Note: the PDK is modified. The flow below ran on ASAP7 with modified .lib files, in which the cells' delays, pin capacitances and power were randomly rescaled. The results are therefore not those of the original ASAP7. The other PDK files (.lef, .gds, wire RC) are unchanged.

<file path="src/rtl/uart_rx_frame_ctrl.sv">
// uart_rx_frame_ctrl
//   Turns the byte stream from a UART receiver into command frames:
//     SYNC, CMD, ADDR, LEN, DATA[LEN], CKSUM
//   The payload is buffered. It is released only after the checksum matches.
//   It then drains as address/data beats over a valid/ready interface.
//
// Ports
//   clk          system clock; all inputs are synchronous to it
//   rst          synchronous, active-high reset
//   rx_done      receiver byte-done level; may stay high for many cycles
//   rx_data      received byte; stable while rx_done is high
//   out_valid    payload beat valid
//   out_ready    sink accepts the beat
//   out_addr     ADDR + beat index, modulo 256
//   out_data     payload byte
//   out_cmd      CMD byte of the frame being drained
//   out_last     final beat of the frame
//   err_cksum    one-cycle pulse: checksum mismatch
//   err_len      one-cycle pulse: LEN == 0 or LEN > MAX_LEN
//   err_timeout  one-cycle pulse: inter-byte timeout inside a frame
//   overrun      one-cycle pulse: byte arrived during drain and was dropped
//   busy         high in every state except HUNT
//   dbg_state    current FSM state (debug visibility)
//
// Handshake: a beat transfers on a clk edge where out_valid && out_ready.
// While out_valid is high and out_ready is low, all out_* stay stable.
// out_valid stays high until the beat is accepted.
module uart_rx_frame_ctrl #(
    parameter logic [7:0] SYNC_BYTE = 8'hA5,
    parameter int          MAX_LEN   = 16,
    parameter int          TIMEOUT   = 100000,
    parameter int          TO_W      = 17
) (
    input  logic       clk,
    input  logic       rst,
    input  logic       rx_done,
    input  logic [7:0] rx_data,
    output logic       out_valid,
    input  logic       out_ready,
    output logic [7:0] out_addr,
    output logic [7:0] out_data,
    output logic [7:0] out_cmd,
    output logic       out_last,
    output logic       err_cksum,
    output logic       err_len,
    output logic       err_timeout,
    output logic       overrun,
    output logic       busy,
    output logic [2:0] dbg_state
);
    localparam int IDX_W  = $clog2(MAX_LEN + 1);
    localparam int BUF_AW = (MAX_LEN > 1) ? $clog2(MAX_LEN) : 1;
    localparam logic [7:0]      MAX_LEN_B = 8'(MAX_LEN);
    // The timeout fires on the edge where the idle count would reach TIMEOUT.
    localparam logic [TO_W-1:0] TO_LAST   = TO_W'(TIMEOUT - 1);

    typedef enum logic [2:0] {
        S_HUNT, S_CMD, S_ADDR, S_LEN, S_DATA, S_CKSUM, S_DRAIN
    } state_t;

    state_t           state;
    logic             done_prev;
    logic             byte_stb;
    logic [7:0]       cmd_q;
    logic [7:0]       addr_q;
    logic [7:0]       cksum;
    logic [IDX_W-1:0] len_q;
    logic [IDX_W-1:0] idx;
    logic [IDX_W-1:0] idx_inc;
    logic [TO_W-1:0]  to_cnt;
    logic [7:0]       buf_mem [MAX_LEN];

    // done_prev resets to 1, so a done level already high at reset release
    // does not produce a strobe.
    assign byte_stb  = rx_done & ~done_prev;
    assign idx_inc   = idx + 1'b1;
    assign busy      = (state != S_HUNT);
    assign dbg_state = state;

    // Payload storage needs no reset.
    // Contents are only read after a full frame has written them.
    always_ff @(posedge clk) begin
        if (!rst && state == S_DATA && byte_stb)
            buf_mem[idx[BUF_AW-1:0]] <= rx_data;
    end

    always_ff @(posedge clk) begin
        if (rst) begin
            state       <= S_HUNT;
            done_prev   <= 1'b1;
            cmd_q       <= '0;
            addr_q      <= '0;
            cksum       <= '0;
            len_q       <= '0;
            idx         <= '0;
            to_cnt      <= '0;
            out_valid   <= 1'b0;
            out_addr    <= '0;
            out_data    <= '0;
            out_cmd     <= '0;
            out_last    <= 1'b0;
            err_cksum   <= 1'b0;
            err_len     <= 1'b0;
            err_timeout <= 1'b0;
            overrun     <= 1'b0;
        end else begin
            done_prev   <= rx_done;
            err_cksum   <= 1'b0;
            err_len     <= 1'b0;
            err_timeout <= 1'b0;
            overrun     <= 1'b0;
            case (state)
                S_HUNT: begin
                    cksum  <= '0;
                    to_cnt <= '0;
                    if (byte_stb && rx_data == SYNC_BYTE)
                        state <= S_CMD;
                end
                S_CMD, S_ADDR, S_LEN, S_DATA, S_CKSUM: begin
                    // A strobe in the timeout cycle wins: the byte is parsed.
                    if (byte_stb) begin
                        to_cnt <= '0;
                        case (state)
                            S_CMD: begin
                                cmd_q <= rx_data;
                                cksum <= rx_data;
                                state <= S_ADDR;
                            end
                            S_ADDR: begin
                                addr_q <= rx_data;
                                cksum  <= cksum + rx_data;
                                state  <= S_LEN;
                            end
                            S_LEN: begin
                                if (rx_data == 8'd0 || rx_data > MAX_LEN_B) begin
                                    err_len <= 1'b1;
                                    state   <= S_HUNT;
                                end else begin
                                    len_q <= rx_data[IDX_W-1:0];
                                    cksum <= cksum + rx_data;
                                    idx   <= '0;
                                    state <= S_DATA;
                                end
                            end
                            S_DATA: begin
                                cksum <= cksum + rx_data;
                                idx   <= idx_inc;
                                if (idx_inc == len_q)
                                    state <= S_CKSUM;
                            end
                            S_CKSUM: begin
                                if (rx_data == cksum) begin
                                    // Present beat 0 right away.
                                    // The first out_valid is one cycle later.
                                    idx       <= '0;
                                    state     <= S_DRAIN;
                                    out_valid <= 1'b1;
                                    out_data  <= buf_mem[0];
                                    out_addr  <= addr_q;
                                    out_cmd   <= cmd_q;
                                    out_last  <= (len_q == IDX_W'(1));
                                end else begin
                                    err_cksum <= 1'b1;
                                    state     <= S_HUNT;
                                end
                            end
                            default: state <= S_HUNT;
                        endcase
                    end else if (to_cnt == TO_LAST) begin
                        err_timeout <= 1'b1;
                        to_cnt      <= '0;
                        state       <= S_HUNT;
                    end else begin
                        to_cnt <= to_cnt + 1'b1;
                    end
                end
                S_DRAIN: begin
                    to_cnt <= '0;
                    // The receiver cannot be stalled, so bytes seen here are dropped.
                    if (byte_stb)
                        overrun <= 1'b1;
                    if (out_ready) begin
                        if (out_last) begin
                            out_valid <= 1'b0;
                            out_last  <= 1'b0;
                            state     <= S_HUNT;
                        end else begin
                            idx      <= idx_inc;
                            out_data <= buf_mem[idx_inc[BUF_AW-1:0]];
                            out_addr <= addr_q + 8'(idx_inc);
                            out_last <= (idx_inc == len_q - 1'b1);
                        end
                    end
                end
                default: state <= S_HUNT;
            endcase
        end
    end
endmodule
</file>
<file path="config.mk">
export PLATFORM = asap7
export DESIGN_NAME = uart_rx_frame_ctrl
export DESIGN_NICKNAME = d
export VERILOG_FILES = /design/src/rtl/uart_rx_frame_ctrl.sv
export SDC_FILE = /design/constraint.sdc
export NUM_CORES = 1
export LEC_CHECK = 0
export BC_NLDM_LIB_FILES = /design/modified/asap7sc7p5t_AO_RVT_FF_nldm_211120.lib /design/modified/asap7sc7p5t_INVBUF_RVT_FF_nldm_220122.lib /design/modified/asap7sc7p5t_OA_RVT_FF_nldm_211120.lib /design/modified/asap7sc7p5t_SIMPLE_RVT_FF_nldm_211120.lib /design/modified/asap7sc7p5t_SEQ_RVT_FF_nldm_220123.lib
export BUFFER_PORTS_ARGS = -buffer_cell BUFx2_ASAP7_75t_R
export CORE_MARGIN = 2
export CORE_UTILIZATION = 60
export CORNER = BC
export DETAILED_ROUTE_END_ITERATION = 7
export GPL_TIMING_DRIVEN = 0
export HOLD_SLACK_MARGIN = 12.0
export PLACE_DENSITY = 0.88
export RECOVER_POWER = 100
export SLEW_MARGIN = 20
export SYNTH_ARGS = -nofsm -noshare
export SYNTH_HDL_FRONTEND = slang
export SYNTH_SLANG_ARGS = --single-unit
</file>
<file path="constraint.sdc">
# times in ps, capacitances in fF
create_clock -name clk -period 388 [get_ports clk]
set_clock_uncertainty 10 [all_clocks]
set_input_delay 0 -clock clk [delete_from_list [all_inputs] [get_ports clk]]
set_output_delay 0 -clock clk [all_outputs]
set_load 5 [all_outputs]
</file>
<file path="asap7_excerpts/config.mk">
# Excerpt of asap7/config.mk
# A value set with ?= is a default, which the design's own settings replace.
export DONT_USE_CELLS          = *x1p*_ASAP7* *xp*_ASAP7*
export DONT_USE_CELLS          += SDF* ICG*
export PLACE_DENSITY ?= 0.60
export MIN_ROUTING_LAYER       ?= M2
export MIN_CLK_ROUTING_LAYER   ?= M4
export MAX_ROUTING_LAYER       ?= M7
</file>
<file path="asap7_excerpts/tech.lef">
# Excerpt of asap7/lef/asap7_tech_1x_201209.lef
LAYER M1
  TYPE ROUTING ;
  DIRECTION VERTICAL ;
  PITCH 0.036 ;
  WIDTH 0.018 ;
END M1
LAYER M2
  TYPE ROUTING ;
  DIRECTION HORIZONTAL ;
  WIDTH 0.018 ;
  PITCH 0.045 0.036 ;
END M2
LAYER M3
  TYPE ROUTING ;
  DIRECTION VERTICAL ;
  PITCH 0.036 ;
  WIDTH 0.018 ;
END M3
LAYER M4
  TYPE ROUTING ;
  DIRECTION HORIZONTAL ;
  PITCH 0.048 ;
  WIDTH 0.024 ;
END M4
LAYER M5
  TYPE ROUTING ;
  DIRECTION VERTICAL ;
  PITCH 0.048 ;
  WIDTH 0.024 ;
END M5
LAYER M6
  TYPE ROUTING ;
  DIRECTION HORIZONTAL ;
  PITCH 0.064 ;
  WIDTH 0.032 ;
END M6
LAYER M7
  TYPE ROUTING ;
  DIRECTION VERTICAL ;
  PITCH 0.064 ;
  WIDTH 0.032 ;
  TYPE ROUTING ;
  DIRECTION VERTICAL ;
END M7
# Excerpt of asap7/lef/asap7sc7p5t_28_R_1x_220121a.lef
SITE asap7sc7p5t
  CLASS CORE ;
  SIZE 0.054 BY 0.270 ;
END asap7sc7p5t
</file>
<file path="asap7_excerpts/setRC.tcl">
# Excerpt of asap7/setRC.tcl
# Resistance in kohm and capacitance in fF, per um of wire. Final timing uses extracted values instead.
set_layer_rc -layer M2 -resistance 4.62311E-02 -capacitance 1.84542E-01
set_layer_rc -layer M3 -resistance 3.63251E-02 -capacitance 1.53955E-01
set_layer_rc -layer M4 -resistance 2.03083E-02 -capacitance 1.89434E-01
set_layer_rc -layer M5 -resistance 1.93005E-02 -capacitance 1.71593E-01
set_layer_rc -layer M6 -resistance 1.18619E-02 -capacitance 1.76146E-01
set_layer_rc -layer M7 -resistance 1.25311E-02 -capacitance 1.47030E-01
set_wire_rc -signal -resistance 3.23151E-02 -capacitance 1.73323E-01
set_wire_rc -clock -resistance 5.13971E-02 -capacitance 1.44549E-01
</file>
<file path="asap7_excerpts/modified/cells.lib">
/* modified .lib: these are not the original PDK's values */
/* Excerpt of the modified library that the flow read. Cells: for some kinds of gate, the type with
   the most total area after synthesis of the first run. It also covers part of the worst setup path
   after layout of the first run. Delay tables are given for some arcs of that path, cut to the rows
   and columns near its slews and loads. Where several tables fit an arc's edges, the slowest sets
   its delay; tables that set no delay on this path are left out. The other tables are samples, cut
   to their first index points. All files have the units and conditions of the first. Everything
   else is left out. */
/* /design/modified/asap7sc7p5t_AO_RVT_FF_nldm_211120.lib (modified) */
library (asap7sc7p5t_AO_RVT_FF_nldm_211120) {
  delay_model : table_lookup;
  capacitive_load_unit (1,ff);
  leakage_power_unit : "1pW";
  time_unit : "1ps";
  voltage_unit : "1V";
  input_threshold_pct_fall : 50;
  input_threshold_pct_rise : 50;
  nom_voltage : 0.77;
  output_threshold_pct_fall : 50;
  output_threshold_pct_rise : 50;
  slew_lower_threshold_pct_fall : 10;
  slew_lower_threshold_pct_rise : 10;
  slew_upper_threshold_pct_fall : 90;
  slew_upper_threshold_pct_rise : 90;
  lu_table_template (delay_template_7x7_x1) {
    variable_1 : input_net_transition;
    variable_2 : total_output_net_capacitance;
  }
  cell (AO21x1_ASAP7_75t_R) {
    area : 0.08748;
    leakage_power () {
      value : 101.699;
    }
    pin (Y) {
      direction : output;
      function : "(A1 * A2) + (B)";
      max_capacitance : 46.08;
      timing () {
        related_pin : "B";
        timing_sense : positive_unate;
        timing_type : combinational;
        when : "(!A1 * A2)";
        cell_fall (delay_template_7x7_x1) {
          index_1 ("10, 20, 40");
          index_2 ("0.72, 1.44");
          values ( \
            "14.1686, 16.0912", \
            "16.0066, 17.9482", \
            "18.8448, 20.8606" \
          );
        }
      }
    }
    pin (A1) {
      direction : input;
      capacitance : 0.78121;
    }
    pin (A2) {
      direction : input;
      capacitance : 0.799058;
    }
    pin (B) {
      direction : input;
      capacitance : 0.799423;
    }
  }
}
/* /design/modified/asap7sc7p5t_INVBUF_RVT_FF_nldm_220122.lib (modified) */
library (asap7sc7p5t_INVBUF_RVT_FF_nldm_211120) {
  lu_table_template (delay_template_7x7_x1) {
    variable_1 : input_net_transition;
    variable_2 : total_output_net_capacitance;
  }
  cell (BUFx2_ASAP7_75t_R) {
    area : 0.0729;
    leakage_power () {
      value : 98.2858;
    }
    pin (Y) {
      direction : output;
      function : "A";
      max_capacitance : 92.16;
      timing () {
        related_pin : "A";
        timing_sense : positive_unate;
        timing_type : combinational;
        cell_fall (delay_template_7x7_x1) {
          index_1 ("5, 10, 20");
          index_2 ("1.44, 2.88, 5.76, 11.52");
          values ( \
            "11.3858, 13.2647, 16.5078, 22.4085", \
            "12.778, 14.6583, 17.8766, 23.7755", \
            "15.4348, 17.3225, 20.5431, 26.4061" \
          );
        }
      }
    }
    pin (A) {
      direction : input;
      capacitance : 0.657828;
    }
  }
  cell (INVx1_ASAP7_75t_R) {
    area : 0.04374;
    leakage_power () {
      value : 29.6807;
    }
    pin (Y) {
      direction : output;
      function : "!A";
      max_capacitance : 46.08;
      timing () {
        related_pin : "A";
        timing_sense : negative_unate;
        timing_type : combinational;
        cell_rise (delay_template_7x7_x1) {
          index_1 ("5, 10, 20");
          index_2 ("2.88, 5.76, 11.52");
          values ( \
            "16.0797, 27.1932, 49.4082", \
            "18.5047, 29.6761, 51.8462", \
            "23.6292, 34.8065, 56.9062" \
          );
        }
      }
    }
    pin (A) {
      direction : input;
      capacitance : 0.663205;
    }
  }
}
/* /design/modified/asap7sc7p5t_OA_RVT_FF_nldm_211120.lib (modified) */
library (asap7sc7p5t_OA_RVT_FF_nldm_211120) {
  lu_table_template (delay_template_7x7_x1) {
    variable_1 : input_net_transition;
    variable_2 : total_output_net_capacitance;
  }
  power_lut_template (power_template_7x7_x1) {
    variable_1 : input_transition_time;
    variable_2 : total_output_net_capacitance;
  }
  cell (OA211x2_ASAP7_75t_R) {
    area : 0.11664;
    leakage_power () {
      value : 103.278;
    }
    pin (Y) {
      direction : output;
      function : "(A1 * B * C) + (A2 * B * C)";
      max_capacitance : 92.16;
      timing () {
        related_pin : "A1";
        timing_sense : positive_unate;
        timing_type : combinational;
        cell_rise (delay_template_7x7_x1) {
          index_1 ("5, 10, 20");
          index_2 ("1.44, 2.88");
          values ( \
            "27.4898, 31.5858", \
            "29.5058, 33.4658", \
            "33.3872, 37.4434" \
          );
        }
      }
      internal_power () {
        related_pin : "C";
        when : "(!A1 * A2 * B)";
        rise_power (power_template_7x7_x1) {
          index_1 ("5, 10");
          index_2 ("1.44, 2.88");
          values ( \
            "0.249127, 0.25564", \
            "0.246817, 0.253109" \
          );
        }
      }
    }
    pin (A1) {
      direction : input;
      capacitance : 0.616929;
    }
    pin (A2) {
      direction : input;
      capacitance : 0.650278;
    }
    pin (B) {
      direction : input;
      capacitance : 0.498199;
    }
    pin (C) {
      direction : input;
      capacitance : 0.509878;
    }
  }
}
/* /design/modified/asap7sc7p5t_SIMPLE_RVT_FF_nldm_211120.lib (modified) */
library (asap7sc7p5t_SIMPLE_RVT_FF_nldm_250407) {
  lu_table_template (delay_template_7x7) {
    variable_1 : input_net_transition;
    variable_2 : total_output_net_capacitance;
  }
  power_lut_template (power_template_7x7) {
    variable_1 : input_transition_time;
    variable_2 : total_output_net_capacitance;
  }
  cell (AND3x1_ASAP7_75t_R) {
    area : 0.08748;
    cell_leakage_power : 105.106;
    leakage_power () {
      value : 105.106;
    }
    pin (Y) {
      direction : output;
      function : "(A * B * C)";
      max_capacitance : 46.08;
      timing () {
        related_pin : "C";
        timing_sense : positive_unate;
        timing_type : combinational;
        cell_rise (delay_template_7x7) {
          index_1 ("20, 40, 80");
          index_2 ("5.76, 11.52");
          values ( \
            "38.1748, 55.2644", \
            "40.4143, 57.584", \
            "43.5908, 60.8754" \
          );
        }
      }
    }
    pin (A) {
      direction : input;
      capacitance : 0.95385;
    }
    pin (B) {
      direction : input;
      capacitance : 0.894173;
    }
    pin (C) {
      direction : input;
      capacitance : 0.942309;
    }
  }
  cell (MAJx2_ASAP7_75t_R) {
    area : 0.13122;
    cell_leakage_power : 149.593;
    leakage_power () {
      value : 149.593;
    }
    pin (Y) {
      direction : output;
      function : "(A * B) + (A * C) + (B * C)";
      max_capacitance : 92.16;
      timing () {
        related_pin : "A";
        timing_sense : positive_unate;
        timing_type : combinational;
        cell_rise (delay_template_7x7) {
          index_1 ("5, 10, 20");
          index_2 ("1.44, 2.88, 5.76");
          values ( \
            "18.0855, 20.8835, 25.6702", \
            "19.6573, 22.451, 27.226", \
            "22.7666, 25.552, 30.3159" \
          );
        }
      }
    }
    pin (A) {
      direction : input;
      capacitance : 0.785506;
    }
    pin (B) {
      direction : input;
      capacitance : 1.48833;
    }
    pin (C) {
      direction : input;
      capacitance : 1.2817;
    }
  }
  cell (NAND2x1_ASAP7_75t_R) {
    area : 0.08748;
    cell_leakage_power : 136.553;
    leakage_power () {
      value : 136.553;
    }
    pin (Y) {
      direction : output;
      function : "(!A) + (!B)";
      max_capacitance : 46.08;
      timing () {
        related_pin : "A";
        timing_sense : negative_unate;
        timing_type : combinational;
        cell_rise (delay_template_7x7) {
          index_1 ("5, 10");
          index_2 ("0.72, 1.44");
          values ( \
            "6.82435, 8.58634", \
            "8.2667, 10.0392" \
          );
        }
      }
      internal_power () {
        related_pin : "B";
        rise_power (power_template_7x7) {
          index_1 ("5, 10");
          index_2 ("0.72, 1.44");
          values ( \
            "0.217553, 0.237856", \
            "0.198421, 0.216036" \
          );
        }
      }
    }
    pin (A) {
      direction : input;
      capacitance : 1.55373;
    }
    pin (B) {
      direction : input;
      capacitance : 1.55599;
    }
  }
  cell (NOR2x1_ASAP7_75t_R) {
    area : 0.08748;
    cell_leakage_power : 87.6172;
    leakage_power () {
      value : 87.6172;
    }
    pin (Y) {
      direction : output;
      function : "(!A * !B)";
      max_capacitance : 46.08;
      timing () {
        related_pin : "B";
        timing_sense : negative_unate;
        timing_type : combinational;
        cell_fall (delay_template_7x7) {
          index_1 ("20, 40");
          index_2 ("0.72, 1.44");
          values ( \
            "7.22444, 9.36973", \
            "9.11528, 11.9039" \
          );
        }
      }
    }
    pin (A) {
      direction : input;
      capacitance : 1.547;
    }
    pin (B) {
      direction : input;
      capacitance : 1.56795;
    }
  }
  cell (OR3x1_ASAP7_75t_R) {
    area : 0.08748;
    cell_leakage_power : 70.6225;
    leakage_power () {
      value : 70.6225;
    }
    pin (Y) {
      direction : output;
      function : "(A) + (B) + (C)";
      max_capacitance : 46.08;
      timing () {
        related_pin : "A";
        timing_sense : positive_unate;
        timing_type : combinational;
        cell_rise (delay_template_7x7) {
          index_1 ("5, 10");
          index_2 ("0.72, 1.44");
          values ( \
            "15.3777, 18.5818", \
            "17.544, 20.7521" \
          );
        }
      }
    }
    pin (A) {
      direction : input;
      capacitance : 0.666769;
    }
    pin (B) {
      direction : input;
      capacitance : 0.625451;
    }
    pin (C) {
      direction : input;
      capacitance : 0.659193;
    }
  }
  cell (XNOR2x2_ASAP7_75t_R) {
    area : 0.16038;
    cell_leakage_power : 310.274;
    leakage_power () {
      value : 310.274;
    }
    pin (Y) {
      direction : output;
      function : "(A * B) + (!A * !B)";
      max_capacitance : 92.16;
      timing () {
        related_pin : "A";
        timing_sense : non_unate;
        timing_type : combinational;
        cell_rise (delay_template_7x7) {
          index_1 ("5, 10, 20");
          index_2 ("1.44, 2.88, 5.76");
          values ( \
            "16.5882, 18.4022, 21.6588", \
            "17.5126, 19.3308, 22.5842", \
            "19.1303, 20.9462, 24.208" \
          );
        }
      }
    }
    pin (A) {
      direction : input;
      capacitance : 1.21211;
    }
    pin (B) {
      direction : input;
      capacitance : 1.13606;
    }
  }
}
/* /design/modified/asap7sc7p5t_SEQ_RVT_FF_nldm_220123.lib (modified) */
library (asap7sc7p5t_SEQ_RVT_FF_nldm_220123) {
  lu_table_template (delay_template_7x7) {
    variable_1 : input_net_transition;
    variable_2 : total_output_net_capacitance;
  }
  power_lut_template (passive_power_template_7x1) {
    variable_1 : input_transition_time;
  }
  cell (DFFHQNx1_ASAP7_75t_R) {
    area : 0.2916;
    leakage_power () {
      value : 226.047;
    }
    pin (QN) {
      direction : output;
      function : "IQN";
      max_capacitance : 46.08;
      timing () {
        related_pin : "CLK";
        timing_sense : non_unate;
        timing_type : rising_edge;
        cell_fall (delay_template_7x7) {
          index_1 ("10, 20");
          index_2 ("0.72, 1.44");
          values ( \
            "28.3466, 31.3464", \
            "30.6272, 33.6278" \
          );
        }
      }
    }
    pin (CLK) {
      direction : input;
      capacitance : 0.715154;
      internal_power () {
        when : "(!D * !QN)";
        fall_power (passive_power_template_7x1) {
          index_1 ("5, 10");
          values ( \
            "0.481759, 0.47787" \
          );
        }
      }
    }
    pin (D) {
      direction : input;
      capacitance : 0.851249;
    }
    ff (IQN,IQNN) {
      clocked_on : "CLK";
      next_state : "!D";
    }
  }
}
</file>
(results with the modified .lib)
== Yosys cells after proc, flatten, opt, wreduce, memory -nomap -nowiden ==
Memory sizes are Yosys's and may differ from the RTL's.
Cells that the tools add are included.
Widths: inputs -> output; s select.
Cells by class
  bitwise logic cells: 8
  $lt $le $gt $ge: 1
  muxes and demuxes: 54
  equality and inequality tests: 25
  reduce and logical (&&, ||, !) cells: 28
  $add $sub $neg: 5
Operator list (number)
  $mux 8: 12
  $pmux 8 s2: 3
  $mux 17: 2
  $pmux 17 s2: 1
  $mux 5: 5
  $mux 3: 8
  $pmux 8 s3: 1
  $add 17x1->17 const B: 1
  $eq 17x17->1 const B: 1
  $mux 1: 16
  $pmux 3 s5: 1
  $pmux 5 s3: 1
  $ne 2x2->1 const B: 7
  $ne 4x4->1 const B: 3
  $reduce_and 4->1: 3
  $reduce_and 6->1: 2
  $eq 5x5->1: 2
  $pmux 5 s2: 1
  $reduce_and 5->1: 2
  $eq 3x3->1 const B: 3
  $ne 3x3->1 const B: 3
  $pmux 3 s3: 1
  $add 8x5->8: 1
  $add 8x8->8: 1
  other kinds (24): 40
Word-level totals
  memories kept: 1
  bits in registers: 85
  bits of input ports: 12
  logic and storage cells: 139
  RAM bits: 128
Memory list
  buf_mem: depth 16, bits a word 8, read ports 2, clocked after Yosys merged registers in 0, wr ports 1, line 71  | logic [7:0] buf_mem [MAX_LEN];

== Depth between registers and ports, before layout ==
Gate-level depths: netlist of the first run.
  depth after elaboration: 6
  mapped depth: 11

== Worst setup path before layout of the first run ==
OpenSTA, ideal clock, no wires.
  path type: register to register
  start point: register to_cnt[0]
  end point: register to_cnt[11]
  cell stages (with the launch flop): 8
  period minus slack after synthesis: 286.6 ps
  data required time: 365.4 ps
  path buffers: 1
  setup time: 12.6 ps
  data arrival time: 264.0 ps
  setup slack: 101.4 ps
  cells stage by stage: DFFHQNx1 OR3x2 OR4x1 BUFx3 OR3x2 OR2x2 XOR2x2 AND2x4
On the way
  longest elaborated chain between the ends: 4
  elaborated cells between the ends (all ways): 5
  classes of those cells: 1 x add/sub; 1 x eq/ne; 3 x mux
Ends and longest elaborated chain
  start, declared: line 70  | logic [TO_W-1:0] to_cnt;
  start signal, assigned: line 174  | to_cnt <= to_cnt + 1'b1;
  $add 17x1->17 or $eq 17x17->1 (tied branches): line 174, 169
  $mux 17 *: line 169  | end else if (to_cnt == TO_LAST) begin
  $mux 17 *: line 121  | if (byte_stb) begin
  $pmux 17 s2 *: line 112  | case (state)
Every way passes the cells marked *; elsewhere a longest branch is shown, timed or not.
A chain may end at the register's enable or synchronous reset.

== Final worst setup path of the first run ==
  start point: register state[2] (netlist: dbg_state[2])
  end point: memory buf_mem[10][5]
On the way
  longest elaborated chain between the ends: 5
Ends and longest elaborated chain
  start, declared: line 61  | state_t state;
  start signal, assigned: line 89  | state <= S_HUNT;
  start signal, assigned: line 117  | state <= S_CMD;
  start signal, assigned: line 127  | state <= S_ADDR;
  $eq 3x3->1: line 83  | if (!rst && state == S_DATA && byte_stb)
  $logic_and 1x1->1 (2 in a row): line 83
  $mux 1: line 83
  $mux 1 (implied by the code): line 84  | buf_mem[idx[BUF_AW-1:0]] <= rx_data;
  end, declared: line 71
Every way passes these cells.

== The excerpt's cells in the synthesized netlist of the first run ==
Cells by type
  DFFHQNx1: number 213, area 62.111 µm²
  NAND2x1: number 145, area 12.685 µm²
  OA211x2: number 89, area 10.381 µm²
  NOR2x1: number 118, area 10.323 µm²
  AO21x1: number 109, area 9.535 µm²
  BUFx2: number 88, area 6.415 µm²
  INVx1: number 133, area 5.817 µm²
  AND3x1: number 66, area 5.774 µm²
  OR3x1: number 50, area 4.374 µm²
  XNOR2x2: number 22, area 3.528 µm²
  MAJx2: number 7, area 0.919 µm²
  other types (35): number 286, area 32.207 µm²
  total: number 1326, area 164.069 µm²

== Worst setup path after layout of the first run, arc by arc ==
With extracted wires. A load is pins plus wire; the timer also models wire resistance, so a delay can differ from the table's value at that load.
Start of the path
  path type: register to register
  launch clock arrival: 62.7 ps
Arc by arc
  DFFHQNx1: arc CLK to QN, edges rise to fall, input wire delay 0.0 ps, slew at the input 13.1 ps, fanout 1, load capacitance 0.70 fF, arc delay 29.0 ps
  BUFx2: arc A to Y, edges fall to fall, input wire delay 0.0 ps, slew at the input 10.5 ps, fanout 6, load capacitance 7.45 fF, arc delay 19.5 ps
  INVx1: arc A to Y, edges fall to rise, input wire delay 0.4 ps, slew at the input 19.2 ps, fanout 10, load capacitance 11.36 fF, arc delay 55.0 ps
  AND4x1: arc A to Y, edges rise to rise, input wire delay 2.2 ps, slew at the input 106.7 ps, fanout 5, load capacitance 7.35 fF, arc delay 61.0 ps
  AND3x1: arc C to Y, edges rise to rise, input wire delay 2.4 ps, slew at the input 59.2 ps, fanout 6, load capacitance 7.06 fF, arc delay 45.6 ps
  AND2x2: arc B to Y, edges rise to rise, input wire delay 0.5 ps, slew at the input 53.9 ps, fanout 7, load capacitance 10.64 fF, arc delay 41.3 ps
  BUFx2: arc A to Y, edges rise to rise, input wire delay 1.7 ps, slew at the input 42.7 ps, fanout 10, load capacitance 11.36 fF, arc delay 29.6 ps
  NOR2x1: arc B to Y, edges rise to fall, input wire delay 0.7 ps, slew at the input 32.6 ps, fanout 1, load capacitance 0.90 fF, arc delay 9.1 ps
  AO21x1: arc B to Y, edges fall to fall, input wire delay 0.1 ps, slew at the input 10.2 ps, fanout 1, load capacitance 1.00 fF, arc delay 14.9 ps
  BUFx2: arc A to Y, edges fall to fall, input wire delay 0.1 ps, slew at the input 7.9 ps, fanout 1, load capacitance 1.10 fF, arc delay 11.7 ps
At the end point
  data arrival time: 387.7 ps
  data required time: 437.4 ps
  setup slack: 49.7 ps

(results with the modified .lib)
==> results.md, run 1 <==
- Period minus WS final: 338 ps
- Number of global-route vias before repair: 11.2k
- Number of clock sinks: 213
- FF+latch count, synth: 213
- Worst Max-Slew Pin Slew: 138 ps
- Half-perimeter wire length after detailed placement: 2.60 mm
- Buffer cell driving the clock tree root: BUFx4_ASAP7_75t_R
- Post-synthesis sequential area ratio: 37.9%
- Fin cells: 1602
- Final-report max-slew violation count: 0
- Fmax: 2.96 GHz
- YS warnings: 1
- Area of placed instances: 171 um2
- Most numerous cell in the Yosys netlist: DFFHQNx1_ASAP7_75t_R
- Number of buffers inserted to repair setup after CTS: 0
- Amount of wire on M3 after detailed routing: 1.83 mm
- Weighted congestion reported at the end of routability-driven placement: 0.594
- Total routing usage reported by global routing: 10.2%
- Post-synthesis instance total: 1326
- Cell count after placement: 1487
- Mean Syn Cell Area: 0.124 um2
- Combinational share of power: 12.9%
- Accumulated negative setup slack: 0 ps
- Final setup fails: 0
- Leakage: 177 nW
- Data required time of the critical path: 437 ps
- Arrival time at the worst endpoint: 388 ps
- Violation count after the first detailed-routing iteration: 300
- Internal power contribution: 851 uW
- Top post-synthesis cells by count: DFFHQNx1_ASAP7_75t_R, NAND2x1_ASAP7_75t_R, INVx1_ASAP7_75t_R
- Peak supply drop: 6.09 mV
- CP dominant cell by count: BUFx2_ASAP7_75t_R
- Net switching power figure: 515 uW
- Post-synthesis async set-or-reset flop share: 0%
- Number of diodes added for antenna fixing: 0
- Clock latency at the later pin of the worst-skew pair: 65 ps
- Biggest area contributors in the synthesized netlist: DFFHQNx1_ASAP7_75t_R, NAND2x1_ASAP7_75t_R, OA211x2_ASAP7_75t_R, NOR2x1_ASAP7_75t_R, AO21x1_ASAP7_75t_R
- Row count: 60
- Register share of total power: 41.1%
- Area of the core: 267 um2
- CTS tree: done
- Total clock buffers created by CTS: 26
- Cells resized by post-CTS repair: 0
- Worst R2R Start: dbg_state[2]$_SDFFE_PP0P_
- Overall power consumption: 1.37 mW
- Min-delay worst type: primary input to flip-flop
- Critical path launch point: dbg_state[2]$_SDFFE_PP0P_
- Count of unique library cells instantiated by Yosys: 46
- Final Net Count: 1477
- Ratio of final minimum period to clock period: 87.2%
- Clock input transition at the sequential cells of the worst setup and hold paths: 14 ps
- Wl on M2: 1.26 mm
- Final core utilization: 68.1%
- Cell chain of the critical path: BUFx2 -> INVx1 -> AND4x1 -> AND3x1 -> AND2x2 -> BUFx2 -> NOR2x1 -> AO21x1 -> BUFx2
- Final wirelength: 3.71 mm
- Pin count of the biggest net entering global routing: 14
- DR pass1 iterations: 4
- Clock power share: 46.0%
- Average wire per standard cell: 2.32 um
- Worst hold margin: 14.5 ps
- P per Cell Area: 7520 nW/um2
- Final worst setup slack: 49.7 ps
- Die outline width: 20.5 um
- Maximum fanout along the worst path: 10
- Via/cell ratio: 7.66
- Most used flip-flop cell after synthesis: DFFHQNx1_ASAP7_75t_R
- Post-detailed-route DRC marker count: 0
- Sum of overflow across all layers after global routing: 0
- Worst setup EP type: flip-flop
- Fraction of final layout cells sized beyond drive strength 1: 36.2%
- Cell at the slowest stage of the critical path: AND4x1_ASAP7_75t_R
- Max-capacitance violation count: 0
- I/O pin count: 46
- Post-synth top area share: 37.9%
- Max-slew headroom at the worst pin: 56.9%
- Port buffer count: 41
- Initial Util: 61.5%
- Post-synth net total: 1341
- Total number of H-tree levels: 1
- Netlist area before placement: 164 um2
- Antenna violation net count after detailed routing: 0
- Routed via count: 12.3k
- Status: complete, no violations
- Post-synthesis cell type with the largest combined area: DFFHQNx1_ASAP7_75t_R
- RSZ-0062 raised after global routing: false
- Setup slack at placement: 81.5 ps
- Delay contributed by the slowest stage of the critical path: 61 ps
- Area delta synth->final: 10.7%
- M4 WL: 524 um
- Final hold vios: 0
- Height of the chip: 20.5 um
- Final non-filler cell area: 182 um2
- Worst Setup Path Type: flip-flop to flip-flop
- Source of the worst hold timing path: rx_data[7]
- Launching element type of the critical path: flip-flop
- Global-route wire length before repair: 5.76 mm
- Die ar.: 422 um2
- Deepest clock path buffer count: 3
- Net switching fraction of the power: 37.7%
[placed cells by master (no fill, tap or decap), drive strengths merged]
cell    synthesis  final
AND2           39     39
AND3           69     69
AND4           18     18
AND5            6      6
AO21          109    109
AO211           1      1
AO22            2      2
AO221           4      4
AO31            2      2
AO32           12     12
AOI21           9      9
AOI211          5      5
AOI22           1      1
AOI221          1      1
BUF           108    259
DFFHQN        213    213
FA              3      3
INV           137    142
MAJ             7      7
NAND2         145    145
NOR2          118    118
NOR3            1      1
OA21           70     70
OA211          89     89
OA22            1      1
OA31            2      2
OAI21          11     11
OAI22           4      4
OR2            15     15
OR3            55     55
OR4            24     24
OR5             5      5
XNOR2          22     22
XOR2           18     18
[kinds of logic (layout without fill, tap and decap cells)]
group / count (synthesis) / count (layout) / share of synthesized area, %
AOI/OAI and AO/OA: 323 / 323 / 21.2
xor gates and xnor gates: 40 / 40 / 3.91
adders and majority gates: 10 / 10 / 0.933
buffers and inverters: 245 / 401 / 8.82
DFF: 213 / 213 / 37.9
and+or+nand+nor: 495 / 495 / 27.3
[power by group through the flow]
stage | Clock [mW] | Sequential, mW | Combinational, mW
2_1_floorplan | 0 | 0.579 | 0.138
3_3_place_gp | 0 | 0.580 | 0.162
3_5_place_dp | 0 | 0.580 | 0.163
4_1_cts | 0.629 | 0.562 | 0.174
5_1_grt | 0.655 | 0.562 | 0.180
6_report | 0.629 | 0.562 | 0.176
[repair_timing]
action / 4_1_cts / 5_1_grt
hold buffers: 67 / 0
setup endpoints to repair: 0 / 0
endpoints found under the hold margin: 180 / 0
[state kept, by name, summed over array words and instances, names as in the netlist, 3 cells and up]
name	count
out_cmd	8
out_addr	8
len_q	5
addr_q	8
idx	5
buf_mem	128
cksum	8
out_data	8
to_cnt	17
dbg_state	3
cmd_q	8
[worst paths after layout]
path	end	slack, ps	depth (start not counted)
worst max-delay path	buf_mem[10][5]$_DFFE_PP_	50	9
worst min-delay path	buf_mem[12][7]$_DFFE_PP_	15	6
worst max register to register	buf_mem[10][5]$_DFFE_PP_	50	9
worst min register to register	out_addr[1]$_SDFFE_PP0P_	26	1
[layout make-up]
type	instances	area, um2
plain buffers	108	7.87
clock buffers	43	6.63
clock inverters	5	0.394
fillers	1300	85.1
inverters	137	6.07
multi-input cells	868	87.2
flip-flops and latches	213	62.1
well taps	120	3.50
repair buffers	108	7.87
[worst max-delay path, delay by kind of cell (launching register included)]
| kind | cells | cell delay [ps] |
|---|---|---|
| and+or+nand+nor | 4 | 157 |
| buffers and inverters | 4 | 116 |
| DFF | 1 | 29 |
| AOI/OAI and AO/OA | 1 | 15 |
[metal layers]
metal  share of wire [%]  vias up  track usage [%]
M7                     0        -                0
M6                     0        0                0
M5                   2.8        0             2.11
M4                    14      103             2.03
M3                    49      977             21.5
M2                    34     6456             23.8
M1                     -     4731                -
No activity file was read; power rests on OpenSTA's default activity.
==> run 2: changes to the inputs <==
--- a/config.mk
+++ b/config.mk
@@ -7,13 +7,14 @@
 export LEC_CHECK = 0
 export BC_NLDM_LIB_FILES = /design/modified/asap7sc7p5t_AO_RVT_FF_nldm_211120.lib /design/modified/asap7sc7p5t_INVBUF_RVT_FF_nldm_220122.lib /design/modified/asap7sc7p5t_OA_RVT_FF_nldm_211120.lib /design/modified/asap7sc7p5t_SIMPLE_RVT_FF_nldm_211120.lib /design/modified/asap7sc7p5t_SEQ_RVT_FF_nldm_220123.lib
 export BUFFER_PORTS_ARGS = -buffer_cell BUFx2_ASAP7_75t_R
+export CAP_MARGIN = 20
 export CORE_MARGIN = 2
 export CORE_UTILIZATION = 60
 export CORNER = BC
 export DETAILED_ROUTE_END_ITERATION = 7
 export GPL_TIMING_DRIVEN = 0
 export HOLD_SLACK_MARGIN = 12.0
-export PLACE_DENSITY = 0.88
+export PLACE_DENSITY = 0.8
 export RECOVER_POWER = 100
 export SLEW_MARGIN = 20
 export SYNTH_ARGS = -nofsm -noshare
(results with the modified .lib)
==> run 2 against run 1 <==
Die area did not move. Hold slack improved by 2.3 ps. Clock-buffer cell count did not move. Register-to-register slack barely moved. Sequential cell count did not move. Total power fell by 1.8%. Sequential share of layout area rose by 0.13 points. Critical path depth rose by 1. Final cell count fell by 0.44%. Critical path type unchanged. Critical endpoint is now buf_mem[12][5]$_DFFE_PP_.
==> results.md, run 2 (synthesized netlist as in run 1, its figures left out) <==
- Status: complete, no violations
- Worst reg2reg endpoint: buf_mem[12][5]$_DFFE_PP_
- CP dominant cell by count: BUFx2_ASAP7_75t_R
- Maximum fanout along the worst path: 10
- Clock input transition at the sequential cells of the worst setup and hold paths: 12 ps
- Fmax: 2.95 GHz
- CTS tree: done
- Buffer cell driving the clock tree root: BUFx4_ASAP7_75t_R
- Period minus WS final: 340 ps
- Global-route wire length before repair: 5.83 mm
- Pin count of the biggest net entering global routing: 13
- Setup slack at placement: 79.1 ps
- Final Net Count: 1475
- Worst R2R Start: dbg_state[2]$_SDFFE_PP0P_
- Final wirelength: 3.81 mm
- Worst setup EP type: flip-flop
- Post-detailed-route DRC marker count: 0
- Half-perimeter wire length after detailed placement: 2.68 mm
- Accumulated negative setup slack: 0 ps
- P per Cell Area: 7410 nW/um2
- Leakage: 177 nW
- Final-report max-slew violation count: 0
- Area used by sequential logic in the layout: 62.1 um2
- Number of clock sinks: 213
- Max-slew headroom at the worst pin: 57.5%
- Final hold vios: 0
- Largest register FFs: 128
- Arrival time at the worst endpoint: 383 ps
- Area of placed instances: 171 um2
- Port buffer count: 41
- Fin cells: 1595
- Area of the core: 267 um2
- Final worst setup slack: 48.5 ps
- Overall power consumption: 1.34 mW
- Sum of overflow across all layers after global routing: 0
- Number of buffers inserted to repair setup after CTS: 0
- Worst Setup Path Type: flip-flop to flip-flop
- Die outline width: 20.5 um
- I/O pin count: 46
- DR pass1 iterations: 4
- Fraction of final layout cells sized beyond drive strength 1: 35.9%
- Area delta synth->final: 10.3%
- Weighted congestion reported at the end of routability-driven placement: 0.599
- Amount of wire on M3 after detailed routing: 1.78 mm
- Antenna violation net count after detailed routing: 0
- Data required time of the critical path: 432 ps
- Total clock buffers created by CTS: 27
- Height of the chip: 20.5 um
- Number of diodes added for antenna fixing: 0
- Multi-input gate area in the final layout: 87.2 um2
- Peak supply drop: 7.36 mV
- Average wire per standard cell: 2.39 um
- Launching element type of the critical path: flip-flop
- Final non-filler cell area: 181 um2
- Delay contributed by the slowest stage of the critical path: 55 ps
- Total number of H-tree levels: 1
- Cell count after placement: 1487
- Sum of buffers and inverters on the critical path: 5
- Final setup fails: 0
- Initial Util: 61.5%
- Filler cells: 1395
- Deepest clock path buffer count: 3
- Min-delay worst type: primary input to flip-flop
- Row count: 60
- Clock latency at the later pin of the worst-skew pair: 64 ps
- Number of cells on the worst hold path: 6
- Hold Path End: len_q[3]$_SDFFE_PP0P_
- Commonest cells after routing, fill and taps aside: BUFx2_ASAP7_75t_R, DFFHQNx1_ASAP7_75t_R, NAND2x1_ASAP7_75t_R, INVx1_ASAP7_75t_R, NOR2x1_ASAP7_75t_R
- Cell chain of the critical path: BUFx2 -> INVx1 -> NAND2x1 -> OR4x1 -> BUFx2 -> OR3x1 -> BUFx2 -> BUFx2 -> NAND2x1 -> OA21x2
- Register-to-register path setup slack: 48 ps
- Cell family with most CP delay: buffers and inverters
- Violation count after the first detailed-routing iteration: 358
- Ratio of final minimum period to clock period: 87.5%
- Wl on M2: 1.42 mm
- Number of global-route vias before repair: 11.1k
- RSZ-0062 raised after global routing: false
- Source of the worst hold timing path: rx_data[3]
- Die ar.: 422 um2
- Worst Max-Slew Pin Slew: 136 ps
- Via/cell ratio: 7.79
- Cells resized by post-CTS repair: 0
- Max-capacitance violation count: 0
- Total routing usage reported by global routing: 10.4%
- Routed via count: 12.4k
- Depth of the worst register-to-register path: 10
- M4 WL: 516 um
- Cell at the slowest stage of the critical path: INVx1_ASAP7_75t_R
## run 2: cell types whose count changed in the layout (fill, tap and decap cells not counted), sizes merged
| cell | before | now |
|---|---|---|
| BUF | 259 | 256 |
| INV | 142 | 138 |
## run 2: area by class of cell
cell class / instances / share of cell area, %
repair buffers: 105 / 4.23
inverters: 137 / 3.35
multi-input cells: 868 / 48.2
plain buffers: 108 / 4.35
well taps: 120 / 1.93
flip-flops and latches: 213 / 34.3
clock inverters: 1 / 0.0403
clock buffers: 43 / 3.58
## run 2: routing by layer
metal / part of all wire, % / global-route usage, %
M7: 0 / 0
M6: 0 / 0
M5: 2.5 / 1.88
M4: 14 / 2.60
M3: 47 / 21.0
M2: 37 / 25.0
## run 2: metrics by stage
step           hold WS, ps  util [%]
2_1_floorplan         12.3         -
3_3_place_gp          18.7      63.9
3_5_place_dp          18.5      63.9
4_1_cts               13.0      68.1
5_1_grt               13.5      67.8
6_report              16.8      67.8
## run 2: worst min-delay path: stages
cell                 delay, ps
BUFx2_ASAP7_75t_R            9
BUFx2_ASAP7_75t_R           10
BUFx2_ASAP7_75t_R           16
BUFx2_ASAP7_75t_R           13
BUFx2_ASAP7_75t_R           15
OA211x2_ASAP7_75t_R         33
## run 2: worst max-delay path by stage
stage,start,to,slack [ps],cells after the start
global placement,rx_data[0],cksum[5]$_SDFFE_PP0P_,83,12
floorplan,to_cnt[0]$_SDFFE_PP0P_,to_cnt[11]$_SDFFE_PP0P_,101,7
CTS,rx_data[0],cksum[5]$_SDFFE_PP0P_,94,17
finish,dbg_state[2]$_SDFFE_PP0P_,buf_mem[12][5]$_DFFE_PP_,48,10
global route,dbg_state[2]$_SDFFE_PP0P_,buf_mem[12][6]$_DFFE_PP_,43,10
detailed placement,rx_data[0],cksum[5]$_SDFFE_PP0P_,79,12
## run 2: repair_timing
item | 4_1_cts | 5_1_grt
hold buffers | 64 | 0
endpoints found under the setup margin | 0 | 0
hold endpoints to repair | 179 | 0
## run 2: power breakdown
| group | switching [mW] | internal [mW] | leakage [nW] |
|---|---|---|---|
| clock | 0.373 | 0.230 | 6.30 |
| combinational | 0.120 | 0.0558 | 124 |
| sequential | 0.00775 | 0.555 | 46.0 |
| total | 0.501 | 0.841 | 177 |
==> run 3: changes to the inputs <==
--- a/config.mk
+++ b/config.mk
@@ -8,14 +8,16 @@
 export BC_NLDM_LIB_FILES = /design/modified/asap7sc7p5t_AO_RVT_FF_nldm_211120.lib /design/modified/asap7sc7p5t_INVBUF_RVT_FF_nldm_220122.lib /design/modified/asap7sc7p5t_OA_RVT_FF_nldm_211120.lib /design/modified/asap7sc7p5t_SIMPLE_RVT_FF_nldm_211120.lib /design/modified/asap7sc7p5t_SEQ_RVT_FF_nldm_220123.lib
 export BUFFER_PORTS_ARGS = -buffer_cell BUFx2_ASAP7_75t_R
 export CAP_MARGIN = 20
+export CELL_PAD_IN_SITES_DETAIL_PLACEMENT = 1
+export CELL_PAD_IN_SITES_GLOBAL_PLACEMENT = 1
 export CORE_MARGIN = 2
-export CORE_UTILIZATION = 60
+export CORE_UTILIZATION = 50
 export CORNER = BC
 export DETAILED_ROUTE_END_ITERATION = 7
 export GPL_TIMING_DRIVEN = 0
 export HOLD_SLACK_MARGIN = 12.0
-export PLACE_DENSITY = 0.8
-export RECOVER_POWER = 100
+export PLACE_DENSITY_LB_ADDON = 0.1
+export RECOVER_POWER = 50
 export SLEW_MARGIN = 20
 export SYNTH_ARGS = -nofsm -noshare
 export SYNTH_HDL_FRONTEND = slang
(results with the modified .lib)
==> run 3 against run 2 <==
Utilization shrank 11 points. Combinational power grew 2%. Final area grew 0.65%. Maximum frequency grew 4.2%. Critical path depth shrank 1. Sequential power is essentially flat. Sequential cell count is the same. Setup slack gained 14 ps. Critical path type unchanged. Highest routed layer is now M7.
==> results.md, run 3 (synthesized netlist as in run 1, its figures left out) <==
- Weighted congestion reported at the end of routability-driven placement: 0.585
- Launching element type of the critical path: flip-flop
- Number of global-route vias before repair: 11.5k
- Fmax: 3.07 GHz
- Number of buffers inserted to repair setup after CTS: 0
- Data required time of the critical path: 435 ps
- Violation count after the first detailed-routing iteration: 255
- Source of the worst hold timing path: rx_data[4]
- Number of diodes added for antenna fixing: 0
- Buffer cell driving the clock tree root: BUFx4_ASAP7_75t_R
- Multi-input gate area in the final layout: 87.3 um2
- Port buffer count: 41
- Total routing usage reported by global routing: 10.5%
- Final-report max-slew violation count: 0
- Sum of overflow across all layers after global routing: 0
- Max-capacitance violation count: 0
- Final hold vios: 0
- Commonest cells after routing, fill and taps aside: DFFHQNx1_ASAP7_75t_R, BUFx2_ASAP7_75t_R, NAND2x1_ASAP7_75t_R, INVx1_ASAP7_75t_R, NOR2x1_ASAP7_75t_R
- Height of the chip: 22.1 um
- Worst Setup Path Type: flip-flop to flip-flop
- Post-detailed-route DRC marker count: 0
- Status: complete, no violations
- Clock input transition at the sequential cells of the worst setup and hold paths: 12 ps
- Antenna violation net count after detailed routing: 0
- Average wire per standard cell: 2.70 um
- Final non-filler cell area: 182 um2
- Global-route wire length before repair: 6.46 mm
- Min-delay worst type: primary input to flip-flop
- Worst Max-Slew Pin Slew: 133 ps
- Via/cell ratio: 7.72
- Critical path launch point: dbg_state[2]$_SDFFE_PP0P_
- RSZ-0062 raised after global routing: false
- Worst R2R Start: dbg_state[2]$_SDFFE_PP0P_
- CTS tree: done
- Max-slew headroom at the worst pin: 58.4%
- Area of placed instances: 171 um2
- DR pass1 iterations: 4
- Total clock buffers created by CTS: 27
- Leakage: 178 nW
- Fraction of final layout cells sized beyond drive strength 1: 36.0%
- Die ar.: 489 um2
- P per Cell Area: 7550 nW/um2
- Accumulated negative setup slack: 0 ps
- Row count: 66
- Ratio of final minimum period to clock period: 84.0%
- Final Net Count: 1474
- Worst setup EP type: flip-flop
- Routed via count: 12.4k
- Die outline width: 22.1 um
- Pin count of the biggest net entering global routing: 14
- Filler cells: 2391
- Clock latency at the later pin of the worst-skew pair: 65 ps
- Final wirelength: 4.34 mm
- I/O pin count: 46
- Commonest non-fill, non-tap cell in the layout: DFFHQNx1_ASAP7_75t_R
- Deepest clock path buffer count: 3
- Initial Util: 51.0%
- Maximum fanout along the worst path: 10
- Total number of H-tree levels: 1
- Peak supply drop: 2.59 mV
- Arrival time at the worst endpoint: 373 ps
- Largest register FFs: 128
- Area of the core: 321 um2
- Area delta synth->final: 11.0%
- Final setup fails: 0
- Half-perimeter wire length after detailed placement: 3.05 mm
- Number of clock sinks: 213
- Area used by sequential logic in the layout: 62.1 um2
- Period minus WS final: 326 ps
run 3: changes by cell type in the layout (fill, tap and decap cells not counted), moves of 2 or more:
| cell | previous run | this run |
|---|---|---|
| BUFx2_ASAP7_75t_R | 213 | 198 |
| BUFx3_ASAP7_75t_R | 0 | 10 |
| BUFx4_ASAP7_75t_R | 11 | 9 |
| BUFx4f_ASAP7_75t_R | 0 | 2 |
| BUFx6f_ASAP7_75t_R | 8 | 10 |
| INVx3_ASAP7_75t_R | 1 | 5 |
run 3: metal layers:
layer	global-route usage, %	vias up	routed length, um
M5	2.02	2	125
M1	-	4722	-
M6	0	2	0
M3	22.6	668	2180
M2	24.3	6943	1690
M4	1.34	87	342
M7	0.116	-	5
run 3: stage by stage:
step | std cells | hold WS [ps] | utilization (%) | power [mW] | setup slack [ps]
floorplan | 1326 | 12.3 | - | 0.718 | 101
global placement | 1499 | 18.9 | 53.2 | 0.746 | 79.8
detailed placement | 1499 | 19.1 | 53.2 | 0.748 | 79.6
CTS | 1609 | 12.0 | 56.8 | 1.38 | 90.3
global route | 1609 | 12.7 | 56.7 | 1.41 | 54.7
finish | 1609 | 13.6 | 56.7 | 1.38 | 62.1
run 3: layout make-up:
cell class,count,area share (%)
plain buffers,108,4.53
well taps,132,2.11
multi-input cells,868,47.9
clock inverters,5,0.200
flip-flops and latches,213,34.1
repair buffers,104,4.16
inverters,137,3.33
clock buffers,42,3.63
run 3: final timing paths:
check / depth (start not counted) / slack (ps) / to
setup / recovery: 9 / 62 / buf_mem[10][5]$_DFFE_PP_
hold / removal: 8 / 14 / cksum[4]$_SDFFE_PP0P_
setup reg to reg: 9 / 62 / buf_mem[10][5]$_DFFE_PP_
hold reg to reg: 1 / 26 / out_addr[1]$_SDFFE_PP0P_
run 3: worst max-delay path, stage by stage (launching register included):
cell                  delay, ps
DFFHQNx1_ASAP7_75t_R         30
BUFx2_ASAP7_75t_R            20
INVx1_ASAP7_75t_R            53
AND4x1_ASAP7_75t_R           62
AND3x4_ASAP7_75t_R           34
AND2x2_ASAP7_75t_R           35
BUFx2_ASAP7_75t_R            29
NOR2x1_ASAP7_75t_R           10
AO21x1_ASAP7_75t_R           15
BUFx2_ASAP7_75t_R            11
run 3: what timing repair did:
item                      4_1_cts  5_1_grt
gates resized for setup         0        0
hold buffers                   63        0
hold endpoints to repair      186        0
run 3: power by group:
group	leakage, nW	internal, mW	switching (mW)
Clock	6.67	0.241	0.393
Combinational	125	0.0566	0.123
Sequential	46.0	0.554	0.00789
Total	178	0.851	0.524
